File: src/rtl/sram_arbiter_if.sv
// sram_arbiter_if: request/response channels of both clients plus the RAM-side bus.
// slave is the arbiter's view; master is the clients' and RAM's view.
interface sram_arbiter_if #(
    parameter int ADDR_W = 6,
    parameter int DATA_W = 8
);
    logic              req0_valid;
    logic              req0_ready;
    logic              req0_wr;
    logic [ADDR_W-1:0] req0_addr;
    logic [DATA_W-1:0] req0_wdata;
    logic              rsp0_valid;
    logic [DATA_W-1:0] rsp0_rdata;
    logic              req1_valid;
    logic              req1_ready;
    logic              req1_wr;
    logic [ADDR_W-1:0] req1_addr;
    logic [DATA_W-1:0] req1_wdata;
    logic              rsp1_valid;
    logic [DATA_W-1:0] rsp1_rdata;
    logic              ram_ce;
    logic              ram_wr;
    logic [ADDR_W-1:0] ram_addr;
    logic [DATA_W-1:0] ram_wdata;
    logic [DATA_W-1:0] ram_rdata;
    logic              init_done;

    modport slave (
        input  req0_valid, req0_wr, req0_addr, req0_wdata,
        output req0_ready, rsp0_valid, rsp0_rdata,
        input  req1_valid, req1_wr, req1_addr, req1_wdata,
        output req1_ready, rsp1_valid, rsp1_rdata,
        output ram_ce, ram_wr, ram_addr, ram_wdata,
        input  ram_rdata,
        output init_done
    );

    modport master (
        output req0_valid, req0_wr, req0_addr, req0_wdata,
        input  req0_ready, rsp0_valid, rsp0_rdata,
        output req1_valid, req1_wr, req1_addr, req1_wdata,
        input  req1_ready, rsp1_valid, rsp1_rdata,
        input  ram_ce, ram_wr, ram_addr, ram_wdata,
        output ram_rdata,
        input  init_done
    );
endinterface

File: src/rtl/sram_arbiter.sv
// sram_arbiter: round-robin sharing of one single-port synchronous RAM between two
// valid/ready clients, with an optional post-reset fill sweep.
module sram_arbiter #(
    parameter int                 ADDR_W     = 6,
    parameter int                 DATA_W     = 8,
    parameter bit                 INIT_EN    = 1'b1,
    parameter logic [DATA_W-1:0]  INIT_VALUE = '0
) (
    input  logic        clk,
    input  logic        rst_n,
    sram_arbiter_if.slave bus
);
    typedef enum logic {INIT, RUN} state_t;

    state_t            state, state_nxt;
    logic [ADDR_W-1:0] cnt;
    logic              rr;
    logic              grant;
    logic              accept;
    logic              sel_wr;
    logic [ADDR_W-1:0] sel_addr;
    logic [DATA_W-1:0] sel_wdata;
    logic              rd_pend, rd_port;
    logic              rsp_v, rsp_port;

    always_comb begin
        state_nxt = state;
        accept    = 1'b0;
        grant     = (bus.req0_valid & bus.req1_valid) ? rr : bus.req1_valid;
        sel_wr    = grant ? bus.req1_wr    : bus.req0_wr;
        sel_addr  = grant ? bus.req1_addr  : bus.req0_addr;
        sel_wdata = grant ? bus.req1_wdata : bus.req0_wdata;
        if (state == INIT)
            state_nxt = (&cnt) ? RUN : INIT;
        else
            accept = bus.req0_valid | bus.req1_valid;
    end

    assign bus.req0_ready = accept & ~grant;
    assign bus.req1_ready = accept & grant;
    assign bus.init_done  = (state == RUN);
    assign bus.rsp0_valid = rsp_v & ~rsp_port;
    assign bus.rsp1_valid = rsp_v & rsp_port;
    assign bus.rsp0_rdata = bus.ram_rdata;
    assign bus.rsp1_rdata = bus.ram_rdata;

    always_ff @(posedge clk) begin
        if (!rst_n) begin
            state         <= INIT_EN ? INIT : RUN;
            cnt           <= '0;
            rr            <= 1'b0;
            bus.ram_ce    <= 1'b0;
            bus.ram_wr    <= 1'b0;
            bus.ram_addr  <= '0;
            bus.ram_wdata <= '0;
            rd_pend       <= 1'b0;
            rd_port       <= 1'b0;
            rsp_v         <= 1'b0;
            rsp_port      <= 1'b0;
        end else begin
            state    <= state_nxt;
            // the RAM registers a read one cycle after issue, so the tag trails by two stages
            rd_pend  <= accept & ~sel_wr;
            rd_port  <= grant;
            rsp_v    <= rd_pend;
            rsp_port <= rd_port;
            if (state == INIT) begin
                bus.ram_ce    <= 1'b1;
                bus.ram_wr    <= 1'b1;
                bus.ram_addr  <= cnt;
                bus.ram_wdata <= INIT_VALUE;
                cnt           <= cnt + 1'b1;
            end else if (accept) begin
                bus.ram_ce    <= 1'b1;
                bus.ram_wr    <= sel_wr;
                bus.ram_addr  <= sel_addr;
                bus.ram_wdata <= sel_wdata;
                rr            <= ~grant;
            end else begin
                bus.ram_ce <= 1'b0;
                bus.ram_wr <= 1'b0;
            end
        end
    end
endmodule
File: src/flat_wrapper.sv
// flat-port wrapper written by rule: the top's interface ports become plain ports
module sram_arbiter_flat 
#(
    parameter int                 ADDR_W     = 6,
    parameter int                 DATA_W     = 8,
    parameter bit                 INIT_EN    = 1'b1,
    parameter logic [DATA_W-1:0]  INIT_VALUE = '0
)
  (clk, rst_n, bus_req0_valid, bus_req0_wr, bus_req0_addr, bus_req0_wdata, bus_req0_ready, bus_rsp0_valid, bus_rsp0_rdata, bus_req1_valid, bus_req1_wr, bus_req1_addr, bus_req1_wdata, bus_req1_ready, bus_rsp1_valid, bus_rsp1_rdata, bus_ram_ce, bus_ram_wr, bus_ram_addr, bus_ram_wdata, bus_ram_rdata, bus_init_done);
  sram_arbiter_if #(.ADDR_W(ADDR_W), .DATA_W(DATA_W)) bus_i ();
  input  logic clk;
  input  logic rst_n;
  input wire logic [$bits(bus_i.req0_valid)-1:0] bus_req0_valid;
  input wire logic [$bits(bus_i.req0_wr)-1:0] bus_req0_wr;
  input wire logic [$bits(bus_i.req0_addr)-1:0] bus_req0_addr;
  input wire logic [$bits(bus_i.req0_wdata)-1:0] bus_req0_wdata;
  output wire logic [$bits(bus_i.req0_ready)-1:0] bus_req0_ready;
  output wire logic [$bits(bus_i.rsp0_valid)-1:0] bus_rsp0_valid;
  output wire logic [$bits(bus_i.rsp0_rdata)-1:0] bus_rsp0_rdata;
  input wire logic [$bits(bus_i.req1_valid)-1:0] bus_req1_valid;
  input wire logic [$bits(bus_i.req1_wr)-1:0] bus_req1_wr;
  input wire logic [$bits(bus_i.req1_addr)-1:0] bus_req1_addr;
  input wire logic [$bits(bus_i.req1_wdata)-1:0] bus_req1_wdata;
  output wire logic [$bits(bus_i.req1_ready)-1:0] bus_req1_ready;
  output wire logic [$bits(bus_i.rsp1_valid)-1:0] bus_rsp1_valid;
  output wire logic [$bits(bus_i.rsp1_rdata)-1:0] bus_rsp1_rdata;
  output wire logic [$bits(bus_i.ram_ce)-1:0] bus_ram_ce;
  output wire logic [$bits(bus_i.ram_wr)-1:0] bus_ram_wr;
  output wire logic [$bits(bus_i.ram_addr)-1:0] bus_ram_addr;
  output wire logic [$bits(bus_i.ram_wdata)-1:0] bus_ram_wdata;
  input wire logic [$bits(bus_i.ram_rdata)-1:0] bus_ram_rdata;
  output wire logic [$bits(bus_i.init_done)-1:0] bus_init_done;
  assign bus_i.req0_valid = bus_req0_valid;
  assign bus_i.req0_wr = bus_req0_wr;
  assign bus_i.req0_addr = bus_req0_addr;
  assign bus_i.req0_wdata = bus_req0_wdata;
  assign bus_req0_ready = bus_i.req0_ready;
  assign bus_rsp0_valid = bus_i.rsp0_valid;
  assign bus_rsp0_rdata = bus_i.rsp0_rdata;
  assign bus_i.req1_valid = bus_req1_valid;
  assign bus_i.req1_wr = bus_req1_wr;
  assign bus_i.req1_addr = bus_req1_addr;
  assign bus_i.req1_wdata = bus_req1_wdata;
  assign bus_req1_ready = bus_i.req1_ready;
  assign bus_rsp1_valid = bus_i.rsp1_valid;
  assign bus_rsp1_rdata = bus_i.rsp1_rdata;
  assign bus_ram_ce = bus_i.ram_ce;
  assign bus_ram_wr = bus_i.ram_wr;
  assign bus_ram_addr = bus_i.ram_addr;
  assign bus_ram_wdata = bus_i.ram_wdata;
  assign bus_i.ram_rdata = bus_ram_rdata;
  assign bus_init_done = bus_i.init_done;
  sram_arbiter #(.ADDR_W(ADDR_W), .DATA_W(DATA_W), .INIT_EN(INIT_EN), .INIT_VALUE(INIT_VALUE)) u_core (.clk(clk), .rst_n(rst_n), .bus(bus_i));
endmodule
File: config.mk
export PLATFORM = ihp-sg13g2
export DESIGN_NAME = sram_arbiter_flat
export DESIGN_NICKNAME = d
export VERILOG_FILES = /design/src/rtl/sram_arbiter_if.sv /design/src/rtl/sram_arbiter.sv /design/src/flat_wrapper.sv
export SDC_FILE = /design/constraint.sdc
export NUM_CORES = 1
export LEC_CHECK = 0
export ABC_AREA = 1
export BUFFER_PORTS_ARGS = -buffer_cell sg13g2_buf_1
export CAP_MARGIN = 20
export CORE_UTILIZATION = 48
export DETAILED_ROUTE_END_ITERATION = 10
export PLACE_DENSITY = 0.8
export SETUP_SLACK_MARGIN = 0.4
export SYNTH_ARGS = -nofsm -noshare
export SYNTH_HDL_FRONTEND = slang
export SYNTH_SLANG_ARGS = --single-unit
File: constraint.sdc
create_clock -name clk -period 1.2 [get_ports clk]
set_clock_uncertainty 0.05 [all_clocks]
set_input_delay 0.24 -clock clk [delete_from_list [all_inputs] [get_ports clk]]
set_output_delay 0.24 -clock clk [all_outputs]
set_load 0.01 [all_outputs]
* After elaboration in Yosys (flattened, before gate mapping)
Index checks and enable logic that the tools add are counted.
Operators by class: $add $sub $neg 1, multiply operators 0, divide/modulo/power cells 0, magnitude comparators 0, equality and inequality tests 1, shift operators 0, muxes and demuxes 13, bitwise logic cells 10, reductions and logical operators 3
Operators with widths (count):
- 6-bit 2-to-1 mux | 3
- 1-bit 2-to-1 mux | 9
- 8-bit 2-to-1 mux | 1
- 6-bit by 1-bit adder with 6-bit output (second input constant) | 1
- 1-bit AND | 6
- 6-bit AND reduction | 1
- 2-bit AND reduction | 2
- 1-bit NOT | 3
- 2-bit != test (second input constant) | 1
- 1-bit OR | 1
Storage, ports and cells: register bits 28, bits in latches 0, bits in writable memories 0, bits in read-only memories 0, input bits 42, output and inout bits 37, logic and storage cells 39, memories kept 0

* Logic depth before layout (Yosys ltp)
Gate-level depths: netlist of the first run.
word-level depth 5, mapped depth 8, depth with buffers taken out 7

* Least setup slack after synthesis of the first run
No wires, ideal clock.
path kind input -> output, start point input port bus_req0_valid, end point output port bus_req1_ready, arrival 619 ps, data required time 910 ps, path slack 291 ps, cell stages on the path 4, path buffers 1, cells stage by stage nand2_2 > nand2_2 > buf_8 > nor2_1
Between the ends: cells in the longest elaborated chain, start to end 3, elaborated cells on any way between the ends 5, classes of those cells mux: 2; bitwise: 3
Ends and longest elaborated chain:
- start, declared | line flat_wrapper.sv:13 | input wire logic [$bits(bus_i.req0_valid)-1:0] bus_req0_valid;
- 1-bit OR / 1-bit AND (equally long branches) | line sram_arbiter.sv:36, sram_arbiter.sv:29
- 1-bit 2-to-1 mux, on equally long branches | line sram_arbiter.sv:33, sram_arbiter.sv:29
- 1-bit AND * | line sram_arbiter.sv:40 | assign bus.req1_ready = accept & grant;
- end, declared | line flat_wrapper.sv:24 | output wire logic [$bits(bus_i.req1_ready)-1:0] bus_req1_ready;
Mark *: on every way between the ends. The rest lies on a longest branch, timed or not.

* Final worst setup path of the first run
start point register u_core.rr, end point output port bus_req0_ready
Between the ends: cells in the longest elaborated chain, start to end 3
Ends and longest elaborated chain:
- start, declared | line sram_arbiter.sv:17 | logic rr;
- start signal, assigned | line sram_arbiter.sv:78 | rr <= ~grant;
- 1-bit 2-to-1 mux | line sram_arbiter.sv:29 | grant = (bus.req0_valid & bus.req1_valid) ? rr : bus.req1_valid;
- 1-bit NOT | line sram_arbiter.sv:39 | assign bus.req0_ready = accept & ~grant;
- 1-bit AND | line sram_arbiter.sv:39
- end, declared | line flat_wrapper.sv:17 | output wire logic [$bits(bus_i.req0_ready)-1:0] bus_req0_ready;
Every way passes these cells.

==> results of run 1 <==
cells by family (layout without fill, tap and decap cells):
logic type | after synthesis | count (layout) | share of synthesized area
AND/OR/NAND/NOR | 92 | 92 | 0.325
buffers and inverters | 33 | 119 | 0.0990
flip-flops | 28 | 28 | 0.492
AO/OA/AOI/OAI | 24 | 24 | 0.0813
other | 1 | 28 | 0.00260
metrics by stage:
stage	hold slack, ns	instances	worst slack (ns)
detailed placement	0.199	250	0.0667
CTS	0.198	275	0.113
global placement	0.199	250	0.101
finish	0.211	291	0.0776
floorplan	0.189	205	0.315
global route	0.208	291	0.0206
layer usage:
layer	up-vias	share of wire
Metal1	784	-
Metal2	585	0.56
Metal3	41	0.41
Metal4	0	0.036
Metal5	-	0
cell usage after synthesis (3+ instances only):
cell,count
a22oi_1,5
inv_2,3
nand2b_2,18
dfrbpq_1,28
a21oi_1,16
nand2b_1,8
o21ai_1,3
nand2_2,7
nor3_1,6
nand2_1,18
nand3_1,16
inv_1,8
nor2_1,13
buf_1,17
state kept, by name (all words and copies together), names as in the netlist:
| signal | cells |
|---|---|
| u_core.bus.init_done | 1 |
| u_core.bus.ram_addr | 6 |
| u_core.bus.ram_ce | 1 |
| u_core.bus.ram_wdata | 8 |
| u_core.bus.ram_wr | 1 |
| u_core.cnt | 6 |
| u_core.rd_pend | 1 |
| u_core.rd_port | 1 |
| u_core.rr | 1 |
| u_core.rsp_port | 1 |
| u_core.rsp_v | 1 |
final cells by class:
class | instances | area, um2
clock buffers | 8 | 94.3
fillers | 234 | 1340
inverters | 12 | 88.9
multi-input cells | 116 | 1160
flip-flops and latches | 28 | 1400
tie cells | 28 | 203
repair buffers | 99 | 1160
power breakdown:
part	internal, mW	switching [mW]
registers	1.28	0.00507
clock network	0.182	0.198
logic	0.0992	0.0754
critical path, delay by kind of cell (launching register included):
family                 cells  cell delay [ns]
AND/OR/NAND/NOR            3             0.20
buffers and inverters      4             0.24
flip-flops                 1             0.19
path summary, 6_finish.rpt:
check / from / depth (start not counted) / endpoint / slack [ns]
worst max-delay path: u_core.rr / 7 / bus_req0_ready / 0.08
worst min register to register: u_core.rd_port / 2 / u_core.rsp_port / 0.21
worst min-delay path: u_core.rd_port / 2 / u_core.rsp_port / 0.21
worst max register to register: u_core.rr / 10 / u_core.bus.ram_addr[5] / 0.11
what timing repair did:
action | 4_1_cts | 5_1_grt
setup buffers | 17 | 16
resized for setup | 33 | 44
pin swaps | 3 | 13
endpoints found under the setup margin | 33 | 43
endpoints found under the hold margin | 0 | 0
==> results.sh, run 1 <==
export IMPL_yosys_warnings=1
export IMPL_cts_hold_buf=0
export IMPL_rsz0062_at_grt="yes"
export IMPL_tns_ns=0
export IMPL_first_global_vias=1417
export IMPL_ios=79
export IMPL_use_metal4=0.00156
export IMPL_slew_limit_headroom=0.936
export IMPL_wl_metal2_um=3500
export IMPL_netlist_area_mm2=0.00279
export IMPL_cts_sinks=28
export IMPL_antennaDiodeCount=0
export IMPL_dpl_instance_area_mm2=0.00329
export IMPL_fin_util=0.754
export IMPL_antenna_found_initial=0
export IMPL_final_cell_mix="63 x buf_1, 28 x tiehi, 18 x nand2b_2, 18 x buf_2"
export IMPL_cp_end_kind="output pin"
export IMPL_drcViolationCount=0
export IMPL_root_buffer="buf_4"
export IMPL_cts_inserted_buffers=5
export IMPL_post_route_min_period_ns=1.12
export IMPL_wl_um=6270
export IMPL_synth_seq_cells=28
export IMPL_synth_ff_type="dfrbpq_1"
export IMPL_finalHoldViolations=0
export IMPL_yosys_area_top_type="dfrbpq_1"
export IMPL_syn2layout_area_growth_pct=47.5
export IMPL_final_common_cell="buf_1"
export IMPL_syn_inst=178
export IMPL_crit_top_cell="nand2_2"
export IMPL_dieArea_mm2=0.0124
export IMPL_core_area_mm2=0.00545
export IMPL_io_buffers=54
export IMPL_yosysUniqueCellTypes=22
export IMPL_die_h_um=111
export IMPL_arrival_ns=0.83
export IMPL_tightestPinTransition_ns=0.160
export IMPL_tapCellCount=0
export IMPL_drv_slew=0
export IMPL_grt_use_metal2=0.166
export IMPL_row_count=19
export IMPL_cts_htree_levels=2
export IMPL_critical_path_class="reg2out"
export IMPL_num_vias=1410
export IMPL_cp_required_ns=0.91
export IMPL_cp_start_kind="register"
export IMPL_dr_pass1_iters=4
export IMPL_grt_overflow_total=0
export IMPL_grt_pass1_wl_um=8850
export IMPL_setup_viol=0
export IMPL_vias_per_cell=4.85
export IMPL_synth_area_top_cells="dfrbpq_1 49%, nand2b_2 9.4%, a21oi_1 5.2%, nand3_1 5.2%, nand2_1 4.7%"
export IMPL_slowest_delay_ns=0.19
export IMPL_synth_seq_area_share=0.492
export IMPL_die_w_um=111
export IMPL_grtUsagemetal3=0.102
export IMPL_worstHoldPathType="reg2reg"
export IMPL_ant_nets=0
export IMPL_power_density_mw_per_mm2=447
export IMPL_drv_fanout=0
export IMPL_place_gp_congestion=0.531
export IMPL_grt_usage=0.0652
export IMPL_post_route_period_util=0.935
export IMPL_layout_drive_gt1_share=0.344
export IMPL_cts_tree="done"
export IMPL_clk_latency_ns=0.20
export IMPL_clock_path_buffers=2
export IMPL_wl_metal3_um=2550
export IMPL_first_iter_violations=71
export IMPL_clk_pin_slew_worst_paths_ns=0.05
export IMPL_peakVddDrop_v=0.00346
export IMPL_post_drt_wl_per_cell_um=21.6
export IMPL_max_freq_mhz=891
export IMPL_busiest_layer="Metal2"
export IMPL_path_cells="inv_2 -> nand2_2 -> nand2_2 -> buf_8 -> inv_8 -> nor2_2 -> buf_2"
export IMPL_final_area_mm2=0.00411
export IMPL_syn_area_per_cell_um2=15.7
export IMPL_total_power_mw=1.84
export IMPL_dp_hpwl_um=4240
export IMPL_status="complete, no violations"
export IMPL_drv_max_cap_violation_count=0
export IMPL_wl_metal4_um=223
export IMPL_leakage_nw=118
export IMPL_finalNetCount=332
export IMPL_start_util=0.512
export IMPL_grt_max_degree=9
export IMPL_synth_top_area_frac=0.492
export IMPL_slowest_stage="dfrbpq_2"
export IMPL_crit_fanout=3
Note: power is estimated with default switching activity, not from simulation.
==> run 2, diff against run 1 <==
--- a/config.mk
+++ b/config.mk
@@ -8,9 +8,12 @@
 export ABC_AREA = 1
 export BUFFER_PORTS_ARGS = -buffer_cell sg13g2_buf_1
 export CAP_MARGIN = 20
-export CORE_UTILIZATION = 48
+export CELL_PAD_IN_SITES_DETAIL_PLACEMENT = 2
+export CELL_PAD_IN_SITES_GLOBAL_PLACEMENT = 2
+export CORE_ASPECT_RATIO = 0.6
+export CORE_UTILIZATION = 29
 export DETAILED_ROUTE_END_ITERATION = 10
-export PLACE_DENSITY = 0.8
+export PLACE_DENSITY = 0.81
 export SETUP_SLACK_MARGIN = 0.4
 export SYNTH_ARGS = -nofsm -noshare
 export SYNTH_HDL_FRONTEND = slang
==> results.sh, run 2 (synthesis results as in run 1) <==
export IMPL_cts_tree="done"
export IMPL_ant_nets=0
export IMPL_largest_reg_flops=8
export IMPL_final_common_cell="buf_1"
export IMPL_drcViolationCount=0
export IMPL_row_count=19
export IMPL_post_drt_wl_per_cell_um=28.4
export IMPL_first_global_vias=1646
export IMPL_final_area_mm2=0.00441
export IMPL_clk_latency_ns=0.20
export IMPL_num_vias=1500
export IMPL_layout_drive_gt1_share=0.373
export IMPL_cts_htree_levels=2
export IMPL_post_route_min_period_ns=1.21
export IMPL_die_w_um=162
export IMPL_max_freq_mhz=826
export IMPL_placedCellCount=252
export IMPL_power_density_mw_per_mm2=429
export IMPL_io_buffers=54
export IMPL_tns_ns=-0.0102
export IMPL_finalNetCount=347
export IMPL_vias_per_cell=4.90
export IMPL_grt_usage=0.0604
export IMPL_root_buffer="buf_4"
export IMPL_first_iter_violations=55
export IMPL_grt_pass1_wl_um=11900
export IMPL_clk_pin_slew_worst_paths_ns=0.05
export IMPL_rsz0062_at_grt="yes"
export IMPL_violations="negative setup slack"
export IMPL_top_regs="u_core.bus.ram_wdata: 8 flops, u_core.bus.ram_addr: 6 flops, u_core.cnt: 6 flops"
export IMPL_antennaDiodeCount=0
export IMPL_filler_cell_count=591
export IMPL_peakVddDrop_v=0.00950
export IMPL_tapCellCount=0
export IMPL_cp_required_ns=1.22
export IMPL_drv_slew=0
export IMPL_reg2reg_slack_ns=-0.01
export IMPL_final_cells=306
export IMPL_die_h_um=111
export IMPL_syn2layout_area_growth_pct=58.4
export IMPL_finalHoldViolations=0
export IMPL_setup_slack_ns=-0.0102
export IMPL_start_util=0.307
export IMPL_dp_hpwl_um=5650
export IMPL_dieArea_mm2=0.0179
export IMPL_worstHoldPathType="in2reg"
export IMPL_crit_fanout=2
export IMPL_critical_path_class="reg2reg"
export IMPL_status="complete, but fails checks"
export IMPL_slew_limit_headroom=0.915
export IMPL_grt_overflow_total=0
export IMPL_post_route_period_util=1.01
export IMPL_cts_inserted_buffers=5
export IMPL_grt_max_degree=9
export IMPL_antenna_found_initial=0
export IMPL_cp_start_kind="register"
export IMPL_clock_path_buffers=2
export IMPL_wl_um=8690
export IMPL_place_gp_congestion=0.527
export IMPL_core_area_mm2=0.00907
export IMPL_ios=79
export IMPL_top_register="u_core.bus.ram_wdata"
export IMPL_drv_max_cap_violation_count=0
export IMPL_leakage_nw=321
export IMPL_cts_sinks=28
export IMPL_final_cell_mix="71 x buf_1, 28 x tiehi, 21 x buf_2"
export IMPL_drv_fanout=0
export IMPL_dpl_instance_area_mm2=0.00335
export IMPL_tightestPinTransition_ns=0.213
export IMPL_dr_pass1_iters=4
export IMPL_arrival_ns=1.23
export IMPL_cp_end_kind="register"
export IMPL_setup_viol=1
[run 2: cell count changes in the layout (fill, tap and decap cells not counted), sizes merged]
cell	previous run	this run
buf	107	122
[run 2: path summary, 6_finish.rpt]
kind / depth (start not counted) / end / from
min reg2reg: 2 / u_core.rsp_port / u_core.rd_port
max: 12 / u_core.bus.ram_addr[0] / u_core.rr
min: 3 / u_core.bus.init_done / rst_n
max reg2reg: 12 / u_core.bus.ram_addr[0] / u_core.rr
[run 2: layout make-up]
type / count / area [um2] / share of cell area
Timing Repair Buffer: 114 / 1430 / 0.323
Sequential cell: 28 / 1400 / 0.317
Multi-Input combinational cell: 116 / 1190 / 0.270
Tie cell: 28 / 203 / 0.0460
Inverter: 12 / 98.0 / 0.0222
Clock buffer: 8 / 94.3 / 0.0214
[run 2: repair_timing]
item / in CTS / in global routing
pin swaps: 16 / 22
hold buffers: 0 / 0
gates cloned: 0 / 0
endpoints found under the setup margin: 40 / 44
setup buffers: 26 / 20
gates resized for setup: 39 / 57
[run 2: power by group]
| group | switching, mW | internal [mW] | total, mW |
|---|---|---|---|
| clock network | 0.217 | 0.183 | 0.400 |
| logic | 0.0894 | 0.121 | 0.210 |
| registers | 0.00634 | 1.28 | 1.28 |
[run 2: critical path, cell delays in order (launching register included)]
cell	delay, ns
dfrbpq_2	0.20
inv_2	0.03
nand2_2	0.04
buf_2	0.08
buf_1	0.07
buf_1	0.06
buf_1	0.06
buf_1	0.08
buf_1	0.08
nand3_1	0.11
nand3_1	0.10
nand2_1	0.06
a21oi_1	0.07
[run 2: metal layers]
metal	routed length (um)	part of all wire	up-vias	global-route usage
Metal5	0	0	-	0
Metal4	108	0.012	0	0.000512
Metal3	3930	0.45	18	0.105
Metal2	4650	0.54	672	0.140
Metal1	-	-	810	-
[run 2: stage by stage]
stage                     utilization  setup WS (ns)  hold WS (ns)  power (mW)
after floorplan                     -          0.315         0.189        1.40
after global placement          0.369         0.0797         0.200        1.42
after detailed placement        0.369         0.0265         0.202        1.43
after CTS                       0.418          0.105         0.210        1.85
after global routing            0.487         -0.119         0.221        1.96
final                           0.487        -0.0102         0.209        1.89
==> run 3, diff against run 2 <==
--- a/config.mk
+++ b/config.mk
@@ -13,7 +13,7 @@
 export CORE_ASPECT_RATIO = 0.6
 export CORE_UTILIZATION = 29
 export DETAILED_ROUTE_END_ITERATION = 10
-export PLACE_DENSITY = 0.81
+export PLACE_DENSITY_LB_ADDON = 0.3
 export SETUP_SLACK_MARGIN = 0.4
 export SYNTH_ARGS = -nofsm -noshare
 export SYNTH_HDL_FRONTEND = slang
==> results.sh, run 3 (synthesis results as in run 1) <==
export IMPL_status="complete, no violations"
export IMPL_drcViolationCount=0
export IMPL_drv_slew=0
export IMPL_crit_fanout=4
export IMPL_vias_per_cell=4.73
export IMPL_grt_overflow_total=0
export IMPL_reg2reg_slack_ns=0.06
export IMPL_syn2layout_area_growth_pct=55.7
export IMPL_drv_fanout=0
export IMPL_clk_pin_slew_worst_paths_ns=0.06
export IMPL_post_route_min_period_ns=1.14
export IMPL_largest_reg_flops=8
export IMPL_dp_hpwl_um=5440
export IMPL_top_register="u_core.bus.ram_wdata"
export IMPL_layout_drive_gt1_share=0.423
export IMPL_grtUsagemetal3=0.104
export IMPL_cts_htree_levels=2
export IMPL_ios=79
export IMPL_final_cell_mix="64 x buf_1, 28 x tiehi, 23 x buf_8"
export IMPL_cts_inserted_buffers=5
export IMPL_final_common_cell="buf_1"
export IMPL_cts_hold_buf=0
export IMPL_die_w_um=162
export IMPL_hold_slack_ns=0.212
export IMPL_leakage_nw=320
export IMPL_cts_sinks=28
export IMPL_grt_usage=0.0568
export IMPL_antenna_found_initial=0
export IMPL_grt_pass1_wl_um=11200
export IMPL_place_gp_congestion=0.533
export IMPL_grt_use_metal2=0.126
export IMPL_num_vias=1409
export IMPL_ant_nets=0
export IMPL_setup_viol=0
export IMPL_antennaDiodeCount=0
export IMPL_dieArea_mm2=0.0179
export IMPL_top_regs="u_core.bus.ram_wdata: 8 flops, u_core.bus.ram_addr: 6 flops, u_core.cnt: 6 flops"
export IMPL_use_metal4=0
export IMPL_peakVddDrop_v=0.00811
export IMPL_wl_metal3_um=3710
export IMPL_wl_metal4_um=26
export IMPL_cp_end_kind="output pin"
export IMPL_clock_path_buffers=2
export IMPL_final_cells=298
export IMPL_slew_limit_headroom=0.925
export IMPL_post_drt_wl_per_cell_um=27.7
export IMPL_core_area_mm2=0.00907
export IMPL_tapCellCount=0
export IMPL_start_util=0.307
export IMPL_die_h_um=111
export IMPL_rsz0062_at_grt="yes"
export IMPL_tightestPinTransition_ns=0.189
export IMPL_critical_path_class="reg2out"
export IMPL_cp_required_ns=0.91
export IMPL_finalHoldViolations=0
export IMPL_cts_tree="done"
export IMPL_post_route_period_util=0.952
export IMPL_dr_pass1_iters=4
export IMPL_drv_max_cap_violation_count=0
export IMPL_grt_max_degree=9
export IMPL_io_buffers=54
export IMPL_root_buffer="buf_4"
export IMPL_placedCellCount=250
export IMPL_cp_start_kind="register"
export IMPL_wl_metal2_um=4510
export IMPL_max_freq_mhz=875
export IMPL_arrival_ns=0.85
export IMPL_fin_util=0.479
export IMPL_clk_latency_ns=0.20
export IMPL_worstHoldPathType="reg2reg"
export IMPL_power_density_mw_per_mm2=427
export IMPL_first_global_vias=1627
export IMPL_first_iter_violations=41
export IMPL_wl_um=8240
export IMPL_finalNetCount=339
export IMPL_busiest_layer="Metal2"
export IMPL_row_count=19
## run 3: cell count changes in the layout (fill, tap and decap cells not counted), sizes merged
cell / change
buf: -8
## run 3: worst max-delay path, stage by stage, from the launching register on
cell      delay [ns]
dfrbpq_2        0.21
inv_4           0.03
nand2_2         0.03
nand2_2         0.12
buf_8           0.12
nor2_2          0.04
buf_2           0.08
## run 3: cell type report
type / count / area [um2]
clock buffer: 8 / 94.3
fill: 598 / 4730
inverter: 12 / 99.8
multi-input combinational: 116 / 1250
sequential: 28 / 1400
tie: 28 / 203
timing repair buffer: 106 / 1290
## run 3: per-stage QoR
| stage | instance area [um2] | setup TNS (ns) | worst slack (ns) | power [mW] |
|---|---|---|---|---|
| 5_1_grt | 4340 | -0.0467 | -0.0313 | 1.92 |
| 3_5_place_dp | 3300 | 0 | 0.0548 | 1.42 |
| 6_report | 4340 | 0 | 0.0575 | 1.85 |
| 4_1_cts | 3780 | 0 | 0.0865 | 1.83 |
| 2_1_floorplan | 3020 | 0 | 0.315 | 1.40 |
| 3_3_place_gp | 3300 | 0 | 0.0892 | 1.42 |
## run 3: path summary, 6_finish.rpt
path | end | startpoint | cells past startpoint
setup / recovery | bus_req1_ready | u_core.rr | 6
hold / removal | u_core.rsp_v | u_core.rd_pend | 2
setup reg to reg | u_core.bus.ram_wr | u_core.rr | 9
hold reg to reg | u_core.rsp_v | u_core.rd_pend | 2
## run 3: what timing repair did
item / in CTS / in global routing
setup buffers: 20 / 20
resized for setup: 52 / 58
setup endpoints to repair: 43 / 45
pin swaps: 15 / 19
hold endpoints to repair: 0 / 0
## run 3: routing by layer
metal	up-vias	part of all wire
Metal2	609	0.55
Metal1	794	-
Metal4	0	0.0032
Metal3	6	0.45
Metal5	-	0
## run 3: power by group
| group | switching, mW | total [mW] | internal, mW |
|---|---|---|---|
| Sequential | 0.00690 | 1.28 | 1.28 |
| Clock | 0.212 | 0.395 | 0.183 |
| Combinational | 0.0829 | 0.175 | 0.0924 |
| Total | 0.302 | 1.85 | 1.55 |
